**src/rtl/instr_pkg.sv**
```systemverilog
`default_nettype none
// +----------------------------------------------------------------------+
// | instr_pkg : instruction word forwarded from decode to the PE array   |
// | Rev 1.0                                                              |
// +----------------------------------------------------------------------+
package instr_pkg;

  typedef struct packed {
    logic [5:0] opcode;
    logic [1:0] mode;
    logic [7:0] imm;
  } instruction_t;

  localparam int INSTR_WIDTH = $bits(instruction_t);

endpackage
`default_nettype wire

```
**src/rtl/nmcu_pkg.sv**
```systemverilog
`default_nettype none
// +----------------------------------------------------------------------+
// | nmcu_pkg : shared widths and dispatch-sequencer state encoding       |
// | Rev 1.0                                                              |
// +----------------------------------------------------------------------+
package nmcu_pkg;

  localparam int DATA_WIDTH = 32;
  localparam int ADDR_WIDTH = 16;
  localparam int LEN_WIDTH  = 8;

  typedef enum logic [3:0] {
    IDLE    = 4'd0,
    REQ_A   = 4'd1,
    RSP_A   = 4'd2,
    REQ_B   = 4'd3,
    RSP_B   = 4'd4,
    ISSUE   = 4'd5,
    WAIT_PE = 4'd6,
    WRITE   = 4'd7,
    FIN     = 4'd8
  } seq_state_e;

endpackage
`default_nettype wire

```
**src/rtl/pe_dispatch_seq_accum.sv**
```systemverilog
`default_nettype none
// +----------------------------------------------------------------------+
// | pe_seq_accum : dot-product accumulator, clear has priority over add  |
// | Rev 1.0                                                              |
// +----------------------------------------------------------------------+
module pe_seq_accum #(
  parameter int DATA_WIDTH = 32
) (
  input  logic                  clk,
  input  logic                  rst_n,
  input  logic                  i_clr,
  input  logic                  i_en,
  input  logic [DATA_WIDTH-1:0] i_add,
  output logic [DATA_WIDTH-1:0] o_acc
);

  logic [DATA_WIDTH-1:0] r_acc;

  // Sum deliberately wraps at DATA_WIDTH bits.
  always_ff @(posedge clk or negedge rst_n) begin
    if (!rst_n) begin
      r_acc <= '0;
    end else if (i_clr) begin
      r_acc <= '0;
    end else if (i_en) begin
      r_acc <= r_acc + i_add;
    end
  end

  assign o_acc = r_acc;

endmodule
`default_nettype wire

```
**src/rtl/pe_dispatch_seq.sv**
```systemverilog
`default_nettype none
// +----------------------------------------------------------------------+
// | pe_dispatch_seq : fetches A[i]/B[i], issues pairs to the PE array,   |
// | accumulates results and writes the dot product to C. Rev 1.0         |
// +----------------------------------------------------------------------+
module pe_dispatch_seq #(
  parameter int DATA_WIDTH = nmcu_pkg::DATA_WIDTH,
  parameter int ADDR_WIDTH = nmcu_pkg::ADDR_WIDTH,
  parameter int LEN_WIDTH  = nmcu_pkg::LEN_WIDTH
) (
  input  logic                     clk,
  input  logic                     rst_n,
  input  logic                     cmd_valid_i,
  output logic                     cmd_ready_o,
  input  instr_pkg::instruction_t  cmd_instr_i,
  input  logic [ADDR_WIDTH-1:0]    cmd_addr_a_i,
  input  logic [ADDR_WIDTH-1:0]    cmd_addr_b_i,
  input  logic [ADDR_WIDTH-1:0]    cmd_addr_c_i,
  input  logic [LEN_WIDTH-1:0]     cmd_len_i,
  output logic                     mem_req_valid_o,
  input  logic                     mem_req_ready_i,
  output logic [ADDR_WIDTH-1:0]    mem_req_addr_o,
  input  logic                     mem_rsp_valid_i,
  input  logic [DATA_WIDTH-1:0]    mem_rsp_data_i,
  output logic                     pe_cmd_valid_o,
  input  logic                     pe_cmd_ready_i,
  output instr_pkg::instruction_t  pe_cmd_o,
  output logic [DATA_WIDTH-1:0]    pe_operand_a_o,
  output logic [DATA_WIDTH-1:0]    pe_operand_b_o,
  input  logic                     pe_done_i,
  input  logic [DATA_WIDTH-1:0]    pe_result_i,
  output logic                     wr_valid_o,
  input  logic                     wr_ready_i,
  output logic [ADDR_WIDTH-1:0]    wr_addr_o,
  output logic [DATA_WIDTH-1:0]    wr_data_o,
  output logic                     busy_o,
  output logic                     done_o
);

  import nmcu_pkg::*;

  seq_state_e               r_state;
  seq_state_e               w_state_nxt;
  instr_pkg::instruction_t  r_instr;
  logic [ADDR_WIDTH-1:0]    r_addr_a;
  logic [ADDR_WIDTH-1:0]    r_addr_b;
  logic [ADDR_WIDTH-1:0]    r_addr_c;
  logic [LEN_WIDTH-1:0]     r_len;
  logic [LEN_WIDTH-1:0]     r_idx;
  logic [DATA_WIDTH-1:0]    r_op_a;
  logic [DATA_WIDTH-1:0]    r_op_b;
  logic [DATA_WIDTH-1:0]    w_acc;
  logic [LEN_WIDTH:0]       w_idx_inc;
  logic [ADDR_WIDTH-1:0]    w_idx_addr;
  logic                     w_cmd_fire;
  logic                     w_pe_fire;
  logic                     w_last;

  assign w_cmd_fire = cmd_valid_i && (r_state == IDLE);
  assign w_pe_fire  = pe_done_i && (r_state == WAIT_PE);
  // One extra bit so N = all-ones still terminates.
  assign w_idx_inc  = {1'b0, r_idx} + (LEN_WIDTH+1)'(1);
  assign w_last     = (w_idx_inc == {1'b0, r_len});
  assign w_idx_addr = ADDR_WIDTH'(r_idx);

  always_comb begin
    w_state_nxt = r_state;
    case (r_state)
      IDLE:    if (cmd_valid_i) w_state_nxt = (cmd_len_i == '0) ? WRITE : REQ_A;
      REQ_A:   if (mem_req_ready_i) w_state_nxt = RSP_A;
      RSP_A:   if (mem_rsp_valid_i) w_state_nxt = REQ_B;
      REQ_B:   if (mem_req_ready_i) w_state_nxt = RSP_B;
      RSP_B:   if (mem_rsp_valid_i) w_state_nxt = ISSUE;
      ISSUE:   if (pe_cmd_ready_i) w_state_nxt = WAIT_PE;
      WAIT_PE: if (pe_done_i) w_state_nxt = w_last ? WRITE : REQ_A;
      WRITE:   if (wr_ready_i) w_state_nxt = FIN;
      FIN:     w_state_nxt = IDLE;
      default: w_state_nxt = IDLE;
    endcase
  end

  always_ff @(posedge clk or negedge rst_n) begin
    if (!rst_n) begin
      r_state <= IDLE;
    end else begin
      r_state <= w_state_nxt;
    end
  end

  always_ff @(posedge clk or negedge rst_n) begin
    if (!rst_n) begin
      r_instr  <= '0;
      r_addr_a <= '0;
      r_addr_b <= '0;
      r_addr_c <= '0;
      r_len    <= '0;
      r_idx    <= '0;
      r_op_a   <= '0;
      r_op_b   <= '0;
    end else begin
      if (w_cmd_fire) begin
        r_instr  <= cmd_instr_i;
        r_addr_a <= cmd_addr_a_i;
        r_addr_b <= cmd_addr_b_i;
        r_addr_c <= cmd_addr_c_i;
        r_len    <= cmd_len_i;
        r_idx    <= '0;
      end
      if ((r_state == RSP_A) && mem_rsp_valid_i) r_op_a <= mem_rsp_data_i;
      if ((r_state == RSP_B) && mem_rsp_valid_i) r_op_b <= mem_rsp_data_i;
      if (w_pe_fire) r_idx <= w_idx_inc[LEN_WIDTH-1:0];
    end
  end

  pe_seq_accum #(
    .DATA_WIDTH (DATA_WIDTH)
  ) u_accum (
    .clk   (clk),
    .rst_n (rst_n),
    .i_clr (w_cmd_fire),
    .i_en  (w_pe_fire),
    .i_add (pe_result_i),
    .o_acc (w_acc)
  );

  always_comb begin
    mem_req_addr_o = '0;
    if (r_state == REQ_A) mem_req_addr_o = r_addr_a + w_idx_addr;
    if (r_state == REQ_B) mem_req_addr_o = r_addr_b + w_idx_addr;
  end

  assign cmd_ready_o     = (r_state == IDLE);
  assign mem_req_valid_o = (r_state == REQ_A) || (r_state == REQ_B);
  assign pe_cmd_valid_o  = (r_state == ISSUE);
  assign pe_cmd_o        = r_instr;
  assign pe_operand_a_o  = r_op_a;
  assign pe_operand_b_o  = r_op_b;
  assign wr_valid_o      = (r_state == WRITE);
  assign wr_addr_o       = r_addr_c;
  assign wr_data_o       = w_acc;
  assign busy_o          = (r_state != IDLE);
  assign done_o          = (r_state == FIN);

endmodule
`default_nettype wire

```
**config.mk**
```make
export PLATFORM = ihp-sg13g2
export DESIGN_NAME = pe_dispatch_seq
export DESIGN_NICKNAME = d
export VERILOG_FILES = /design/src/rtl/instr_pkg.sv /design/src/rtl/nmcu_pkg.sv /design/src/rtl/pe_dispatch_seq_accum.sv /design/src/rtl/pe_dispatch_seq.sv
export SDC_FILE = /design/constraint.sdc
export NUM_CORES = 1
export LEC_CHECK = 0
export BUFFER_PORTS_ARGS = -buffer_cell sg13g2_buf_2
export CAP_MARGIN = 20
export CORE_MARGIN = 17
export CORE_UTILIZATION = 37
export CTS_CLUSTER_SIZE = 6
export DETAILED_ROUTE_END_ITERATION = 10
export PLACE_DENSITY = 0.62
export SYNTH_ARGS = -nofsm -noshare
export SYNTH_HDL_FRONTEND = slang
export SYNTH_HIERARCHICAL = 1
export SYNTH_SLANG_ARGS = --single-unit
```
**constraint.sdc**
```tcl
create_clock -name clk -period 6 [get_ports clk]
set_input_delay 1.8 -clock clk [delete_from_list [all_inputs] [get_ports clk]]
set_output_delay 1.8 -clock clk [all_outputs]
set_load 0.02 [all_outputs]
```
==> results of run 1 <==
==> kinds of logic (layout without fill, tap and decap cells) <==
family | count (synthesis) | after routing | synth area share [%]
AOI/OAI and AO/OA | 160 | 160 | 8.90
DFF | 180 | 180 | 47.6
and+or+nand+nor | 335 | 335 | 16.2
xor gates and xnor gates | 91 | 91 | 7.13
muxes | 155 | 155 | 15.2
buffers and inverters | 113 | 482 | 5.02
==> worst paths after layout <==
path	from	endpoint	slack [ns]	cells after the start
worst max-delay path	pe_result_i[9]	u_accum/o_acc[29]	2.08	14
worst min-delay path	pe_operand_b_o[7]	pe_operand_b_o[7]	0.31	1
worst max register to register	u_accum/o_acc[8]	u_accum/o_acc[29]	3.27	13
worst min register to register	pe_operand_b_o[7]	pe_operand_b_o[7]	0.31	1
max in group asynchronous	rst_n	pe_operand_b_o[20]	3.19	6
min in group asynchronous	rst_n	u_accum/o_acc[16]	1.71	1
==> power breakdown <==
part           switching [W]  total [W]  internal (W)
registers           0.000295    0.00268       0.00238
logic               0.000958    0.00183      0.000872
clock network       0.000404    0.00120      0.000797
==> state kept, by name, indices dropped and copies added, names as in the netlist <==
| register | count |
|---|---|
| r_len | 8 |
| r_state | 4 |
| pe_cmd_o | 16 |
| wr_addr_o | 16 |
| r_idx | 8 |
| r_addr_b | 16 |
| pe_operand_a_o | 32 |
| r_addr_a | 16 |
| u_accum/o_acc | 32 |
| pe_operand_b_o | 32 |
==> per-stage QoR <==
step | hold slack (ns) | area (um^2) | utilization (%)
finish | 0.314 | 22700 | 46.3
global route | 0.322 | 22700 | 46.3
CTS | 0.318 | 22700 | 46.3
detailed placement | 0.309 | 21100 | 43.1
global placement | 0.308 | 21100 | 43.1
floorplan | 0.299 | 18500 | -
==> worst max-delay path, stage by stage <==
cell      delay (ns)
buf_2           0.08
xor2_1          0.12
nand4_1         0.18
nor2_1          0.14
a21oi_1         0.09
a221oi_1        0.50
a221oi_1        0.22
nand3b_1        0.25
a221oi_1        0.23
nor2_2          0.10
o21ai_1         0.13
xnor2_1         0.12
nand2_2         0.07
mux2_1          0.14
==> metal layers <==
layer / up-vias / share of wire (%) / global-route usage, %
Metal5: - / 0 / 0
Metal4: 0 / 1.3 / 0.0844
Metal3: 96 / 48 / 13.7
Metal2: 3932 / 51 / 18.9
Metal1: 4428 / - / -
==> cell usage in the layout (no fill, tap or decap), drive strengths merged, types with 12 or more instances in the layout <==
cell	n
nand3	30
xor2	47
mux2	155
nor3	26
dfrbpq	180
xnor2	44
or2	15
nand3b	12
inv	60
nor4	12
buf	422
a21o	24
a221oi	13
o21ai	70
nor2	97
nand2	77
nand2b	15
a22oi	15
a21oi	38
==> synth_stat cells (2+ instances only) <==
| master | count | area share [%] |
|---|---|---|
| dfrbpq_1 | 180 | 48 |
| mux2_1 | 155 | 15 |
| nor2_1 | 95 | 3.7 |
| nand2_1 | 75 | 2.9 |
| o21ai_1 | 70 | 3.4 |
| xor2_1 | 47 | 3.7 |
| inv_1 | 45 | 1.3 |
| xnor2_1 | 44 | 3.4 |
| a21oi_1 | 36 | 1.8 |
| buf_1 | 35 | 1.4 |
| nand3_1 | 30 | 1.5 |
| nor3_1 | 24 | 1.2 |
| a21o_1 | 23 | 1.6 |
| buf_2 | 19 | 0.93 |
| a22oi_1 | 15 | 0.88 |
| nand2b_1 | 15 | 0.73 |
| or2_1 | 15 | 0.73 |
| a221oi_1 | 13 | 1.0 |
| nand3b_1 | 12 | 0.82 |
| and2_1 | 9 | 0.44 |
| and3_1 | 9 | 0.62 |
| nor2b_1 | 9 | 0.44 |
| nor4_1 | 8 | 0.47 |
| nand4_1 | 6 | 0.35 |
| or3_1 | 6 | 0.41 |
| and4_1 | 5 | 0.39 |
| buf_4 | 5 | 0.39 |
| buf_8 | 5 | 0.64 |
| or4_1 | 5 | 0.39 |
| nor4_2 | 4 | 0.47 |
| inv_2 | 3 | 0.12 |
| a21oi_2 | 2 | 0.16 |
| nand2_2 | 2 | 0.12 |
| nor2_2 | 2 | 0.12 |
| nor3_2 | 2 | 0.18 |
==> area by class of cell <==
cell class	instances	area, um^2	share of cell area [%]
sequential	180	8820	38.9
multi-input combinational	741	8770	38.7
inverter	48	267	1.18
timing repair buffer	373	3240	14.3
clock buffer	49	1500	6.64
clock inverter	12	65.3	0.288
==> results.cfg, run 1 <==
[placed_design]
place_congestion = 0.528
dp.cells = 1342
pre_cts_slack_ns = 1.77
dp_hpwl_um = 33600
port_buffers = 293

[timing]
drv_fanout = 1
rsz0062_at_grt = false
finalCritPeriodShare_pct = 65.4
period_minus_slack_ns = 3.92
fin_skew_ns = 0.00880
slew_viol_final = 0
tns_ns = 0
tightest_slew_ns = 0.578
layout_setup_ws_ns = 2.08
setup_viol_count_final = 0
slew_headroom_pct = 76.9
fmax_mhz = 255
hold_viol = 0

[outcome]
status = finished with violations
violations = max-fanout violations

[clock_network]
cts_root_buffer = buf_8
clk_path_buf_depth = 3
ctsHoldBuffers = 0
postCtsSetupBuffers = 0
cts_resized = 0
insertion_delay_ns = 0.37
path_clk_slew_ns = 0.03
htreeDepth = 5
cts_sinks = 180
cts_tree = done
cts_buffers = 49

[critical_path]
worstPathArrival_ns = 4.17
crit_type = in -> reg
required_ns = 6.25
endpoint_kind = register
cp-start-kind = input pin
path_max_fanout = 7

[synth]
ys_seq_area_share_pct = 47.6
synth_seq_cells = 180
synthFlopType = dfrbpq_1
syn_area_um2 = 18500
yosysWarnings = 4
yosys.cell_types.count = 39
avgSynthCellArea_um2 = 17.9
syn-num-nets = 1178
synthCells = 1034

[final_layout]
fin_cells = 1403
syn2layout_area_growth_pct = 22.4
antennaDiodeCount = 0
layout-drive-gt1-share_pct = 25.7
nFillCells = 2881
nets = 1537

[die]
die_y_um = 258
io_pins = 294
initial_utilization_pct = 37.8
die_area_um2 = 66400
num_rows = 58
die_x_um = 258
coreArea_um2 = 48900
tap_cells = 0

[power]
vdd_ir_drop_max_mv = 4.20
cellLeakagePower_nw = 1790
powerDensity_nw_per_um2 = 252
total_power_w = 0.00571

[routing]
firstDrtPassIters = 4
ant_nets = 0
wl_metal4_um = 565
metal2Wirelength_um = 21400
drt_iter0_drc = 309
vias = 8456
drt-total-wl_um = 42100
wl_per_cell_um = 30.0
vias_per_cell = 6.03
drc_errors = 0
wl_metal3_um = 20100

[flow_run]
max_cap_violations = 0

[global_route]
antenna_found_initial = 0
grt_start_max_net_pins = 17
track_usage_pct = 8.04
grt_pass1_wl_um = 62800
grt_pass1_vias = 8928
globalRoute.totalOverflow = 0

[hold_path]
worstHoldPathType = reg -> reg
Power figures use the tool's default switching activity.
==> run 2, diff against run 1 <==
ABC_AREA = 1   (was default)
PLACE_DENSITY = 0.63   (was 0.62)
clock period = 3.8 ns   (was 6 ns; I/O delays follow)
==> run 2 against run 1 <==
The flow still finishes with violations (max-fanout violations). Critical path type is now reg -> out. Routed wire length decreased by 8.5%. Critical path depth increased by 3. Synthesized area is 8.4% lower. Sequential cell count unchanged. Global-route usage is 0.10 points higher. Largest power group unchanged. Sequential share of layout area increased by 2.3 points. Synthesized cell count grew 5.8%. Utilization grew 1.0 points. Die area down 7.3%. Non-clock buffer count decreased by 4. Sequential power rose by 55%. Highest routed layer unchanged. Critical endpoint is now mem_req_addr_o[15]. Total power up 55%.
==> results.cfg, run 2 <==
[outcome]
status = finished with violations
violations = max-fanout violations

[timing]
slew_viol_final = 0
period_minus_slack_ns = 3.51
finalCritPeriodShare_pct = 92.3
rsz0062_at_grt = false
hold_viol = 0
tightest_slew_ns = 0.506
tns_ns = 0
drv_fanout = 1
timing.hold.ws_ns = 0.288
setup_viol_count_final = 0
slew_headroom_pct = 79.8
fmax_mhz = 285
fin_skew_ns = 0.00688

[clock_network]
insertion_delay_ns = 0.37
htreeDepth = 5
cts_tree = done
cts_resized = 0
cts_sinks = 180
clk_path_buf_depth = 3
path_clk_slew_ns = 0.03
cts_buffers = 49
cts_root_buffer = buf_8

[placed_design]
port_buffers = 293
dp_hpwl_um = 31200
dp.cells = 1426
place_congestion = 0.559

[final_layout]
antennaDiodeCount = 0
syn2layout_area_growth_pct = 26.2
final_cell_mix = buf_2 (294), nand2_1 (234), dfrbpq_1 (180)
layout-drive-gt1-share_pct = 26.3
final_common_cell = buf_2
fin_cells = 1488
nets = 1622

[synth]
syn_area_um2 = 17000
synth_top_area_share_pct = 52.0
yosysWarnings = 4
avgSynthCellArea_um2 = 15.5
ys_top_cells_by_count = nand2_1 (234), dfrbpq_1 (180), o21ai_1 (153)
ys_seq_area_share_pct = 52.0
synthCells = 1094
netlist_top_cells_area = dfrbpq_1 (52%), nand2_1 (10%), o21ai_1 (8.2%), mux2_1 (5.8%), inv_1 (4.1%)
synth_most_common_cell = nand2_1
synth_seq_cells = 180
yosys.cell_types.count = 31
synthFlopType = dfrbpq_1
yosysTopAreaCell = dfrbpq_1
syn-num-nets = 1238

[flow_run]
max_cap_violations = 0

[critical_path]
required_ns = 2.66
worstPathArrival_ns = 2.37
crit_type = reg -> out
path_max_fanout = 7
endpoint_kind = output port
cp-start-kind = register

[routing]
firstDrtPassIters = 4
drt-total-wl_um = 38500
wl_per_cell_um = 25.9
vias_per_cell = 5.58
drc_errors = 0
drt_iter0_drc = 452
vias = 8298
ant_nets = 0

[power]
cellLeakagePower_nw = 1610
vdd_ir_drop_max_mv = 14.0
powerDensity_nw_per_um2 = 414

[global_route]
antenna_found_initial = 0
grt_pass1_vias = 8720
grt_start_max_net_pins = 17
track_usage_pct = 8.14
globalRoute.totalOverflow = 0
grt_pass1_wl_um = 58600

[hold_path]
worstHoldPathType = reg -> reg

[die]
coreArea_um2 = 45200
num_rows = 56
die_area_um2 = 61600
io_pins = 294
die_x_um = 248
tap_cells = 0
die_y_um = 248
initial_utilization_pct = 37.5
-- run 2: final cells by class --
| class | count | area (um^2) |
|---|---|---|
| Timing Repair Buffer | 369 | 3220 |
| Multi-Input combinational cell | 750 | 7100 |
| Sequential cell | 180 | 8820 |
| Clock buffer | 49 | 1500 |
| Fill cell | 2736 | 23800 |
| Clock inverter | 12 | 65.3 |
| Inverter | 128 | 697 |
-- run 2: logic make-up after synthesis --
kind of cell / Yosys count / synth area share [%]
xor+xnor: 34 / 2.91
mux: 54 / 5.78
simple gates: 467 / 22.6
compound gates: 195 / 10.5
buf+inv: 164 / 6.15
flops: 180 / 52.0
-- run 2: what timing repair did --
item                                    in CTS  in global routing
hold buffers                                 0                  0
setup buffers                                0                  1
hold endpoints to repair                     0                  0
endpoints found under the setup margin       0                  1
-- run 2: path summary, 6_finish.rpt --
check	startpoint	endpoint	slack, ns	cells past startpoint
max reg2reg	u_accum/o_acc[0]	u_accum/o_acc[30]	1.16	35
min in group asynchronous	rst_n	u_accum/o_acc[22]	1.01	1
max	r_idx[1]	mem_req_addr_o[15]	0.29	17
min	pe_operand_a_o[11]	pe_operand_a_o[11]	0.29	2
max in group asynchronous	rst_n	pe_operand_a_o[19]	1.95	5
min reg2reg	pe_operand_a_o[11]	pe_operand_a_o[11]	0.29	2
-- run 2: worst max-delay path, cell delays in order (launching register included) --
cell and delay, ns:
dfrbpq_1 0.27, nor2_2 0.07, o21ai_1 0.15, nand2_2 0.10
nand3_1 0.06, nand3_1 0.12, nand2_2 0.06, nand3_1 0.14
nand2_2 0.07, nand4_1 0.21, nor3_2 0.20, nand3_1 0.19
nor2b_2 0.08, nand2_2 0.05, nand2_2 0.03, nand2_2 0.04
nand2_2 0.03, buf_2 0.10
-- run 2: metrics by stage --
step,total power [W],area [um^2],utilization [%],setup WS [ns]
floorplan,0.00596,17000,-,0.579
detailed placement,0.00700,19800,43.8,0.216
global placement,0.00695,19800,43.8,0.287
global route,0.00935,21400,47.3,0.0218
finish,0.00886,21400,47.3,0.293
CTS,0.00892,21400,47.3,0.226
-- run 2: metal layers --
| metal | track usage (%) | part of all wire (%) | routed length, um | up-vias |
|---|---|---|---|---|
| Metal1 | - | - | - | 4453 |
| Metal2 | 19.5 | 52 | 20100 | 3742 |
| Metal3 | 13.6 | 46 | 17700 | 103 |
| Metal4 | 0 | 1.9 | 718 | 0 |
| Metal5 | 0 | 0 | 0 | - |
-- run 2: where the power goes --
part           internal (W)  switching (W)
sequential          0.00377       0.000383
clock               0.00126       0.000636
combinational       0.00116        0.00165
==> run 3, diff against run 2 <==
CORE_MARGIN = 22   (was 17)
==> run 3 against run 2 <==
The flow still finishes with violations (max-fanout violations). Non-clock buffer count is 4 higher. Critical path depth stayed put. Sequential power hardly changed. Sequential cell count stayed put. Critical path type unchanged.
==> results.cfg, run 3 (same netlist as run 2, synthesis figures left out) <==
[die]
die_x_um = 258
num_rows = 56
io_pins = 294
coreArea_um2 = 45200
die_y_um = 258
initial_utilization_pct = 37.5
die_area_um2 = 66600
tap_cells = 0

[global_route]
track_usage_pct = 7.99
grt_pass1_vias = 8747
grt_start_max_net_pins = 17
antenna_found_initial = 0
globalRoute.totalOverflow = 0
grt_pass1_wl_um = 60600

[critical_path]
worstPathArrival_ns = 2.41
worstRegToRegCells = 35
reg2reg_to = u_accum/o_acc[30]
path_cells = nor2_2, o21ai_1, nand2_2, nand3_1, nand3_1, nand2_2, nand3_1, nand2_2, nand4_1, nor3_2, nand3_1, nor2b_2, nand2_2, nand2_2, nand2_2, nand2_2, buf_2
cp-start-kind = register
required_ns = 2.66
slowest_stage = dfrbpq_1
r2r_slack_ns = 1.11
endpoint_kind = output port
critPathMostFrequentCell = nand2_2
crit_type = reg -> out
reg2reg_from = u_accum/o_acc[0]
path_max_fanout = 7
crit_path_max_incr_delay_ns = 0.26

[timing]
finalCritPeriodShare_pct = 93.3
layout_setup_ws_ns = 0.253
fmax_mhz = 282
tightest_slew_ns = 0.538
tns_ns = 0
setup_viol_count_final = 0
rsz0062_at_grt = false
slew_headroom_pct = 78.5
drv_fanout = 1
slew_viol_final = 0
period_minus_slack_ns = 3.55
hold_viol = 0
fin_skew_ns = 0.0132

[routing]
wl_metal3_um = 18600
drt-total-wl_um = 41000
wl_per_cell_um = 27.4
vias = 8370
vias_per_cell = 5.61
ant_nets = 0
firstDrtPassIters = 4
drt_iter0_drc = 264
metal2Wirelength_um = 21800
wl_metal4_um = 571
drc_errors = 0

[hold_path]
hold_depth = 2
worstHoldPathType = reg -> reg
holdPathEnd = pe_operand_a_o[5]
hp-start = pe_operand_a_o[5]

[clock_network]
ctsHoldBuffers = 0
clk_path_buf_depth = 3
insertion_delay_ns = 0.38
htreeDepth = 5
cts_sinks = 180
cts_root_buffer = buf_8
cts_tree = done
path_clk_slew_ns = 0.03
cts_buffers = 49

[outcome]
violations = max-fanout violations
status = finished with violations

[final_layout]
layout-drive-gt1-share_pct = 26.3
seq_area_um2 = 8820
nets = 1626
final_cell_mix = buf_2 (296), nand2_1 (234), dfrbpq_1 (180)
nFillCells = 2744
final_core_util_pct = 47.4
multi_input_area_um2 = 7100
syn2layout_area_growth_pct = 26.3
antennaDiodeCount = 0
final_common_cell = buf_2
fin_area_um2 = 21400

[power]
powerDensity_nw_per_um2 = 414
vdd_ir_drop_max_mv = 6.16
cellLeakagePower_nw = 1610

[placed_design]
pre_cts_slack_ns = 0.184
dpl_cell_area_um2 = 19800
port_buffers = 293
place_congestion = 0.572
dp_hpwl_um = 33600

[flow_run]
max_cap_violations = 0
[run 3: where the power goes]
part           total, W  switching, W  internal (W)
logic           0.00284       0.00167       0.00116
clock network   0.00189      0.000629       0.00126
registers       0.00416      0.000383       0.00377
total           0.00888       0.00268       0.00620
[run 3: final cells by class]
class,count,share of cell area (%)
Clock buffer,49,7.02
Multi-Input combinational cell,750,33.1
Clock inverter,12,0.305
Inverter,128,3.25
Sequential cell,180,41.2
Timing Repair Buffer,373,15.1
[run 3: how the worst max path moves through the flow]
stage,startpoint,to,cells after the start
detailed placement,pe_result_i[0],u_accum/o_acc[30],36
floorplan,pe_result_i[0],u_accum/o_acc[31],36
global placement,pe_result_i[0],u_accum/o_acc[31],37
CTS,r_idx[1],mem_req_addr_o[15],17
global route,r_idx[1],mem_req_addr_o[15],17
finish,r_idx[1],mem_req_addr_o[15],17
[run 3: worst max-delay path, delay by kind of cell, from the launching register on]
| family | cells | cell delay, ns |
|---|---|---|
| compound gates | 1 | 0.15 |
| simple gates | 15 | 1.52 |
| flops | 1 | 0.26 |
| buf+inv | 1 | 0.11 |
[run 3: metrics by stage]
step | total power, W | hold slack, ns | std cells
2_1_floorplan | 0.00596 | 0.290 | 1094
3_3_place_gp | 0.00698 | 0.277 | 1428
3_5_place_dp | 0.00704 | 0.280 | 1428
4_1_cts | 0.00895 | 0.289 | 1489
5_1_grt | 0.00938 | 0.303 | 1492
6_report | 0.00888 | 0.287 | 1492
[run 3: what timing repair did]
| item | in CTS | in global routing |
|---|---|---|
| endpoints found under the setup margin | 0 | 1 |
| setup buffers | 0 | 3 |
| gates resized for setup | 0 | 0 |
[run 3: metal layers]
| layer | track usage (%) | vias to the layer above | share of wire, % |
|---|---|---|---|
| Metal5 | 0 | - | 0.015 |
| Metal4 | 0.0464 | 2 | 1.4 |
| Metal3 | 13.2 | 74 | 45 |
| Metal2 | 19.3 | 3836 | 53 |
| Metal1 | - | 4458 | - |
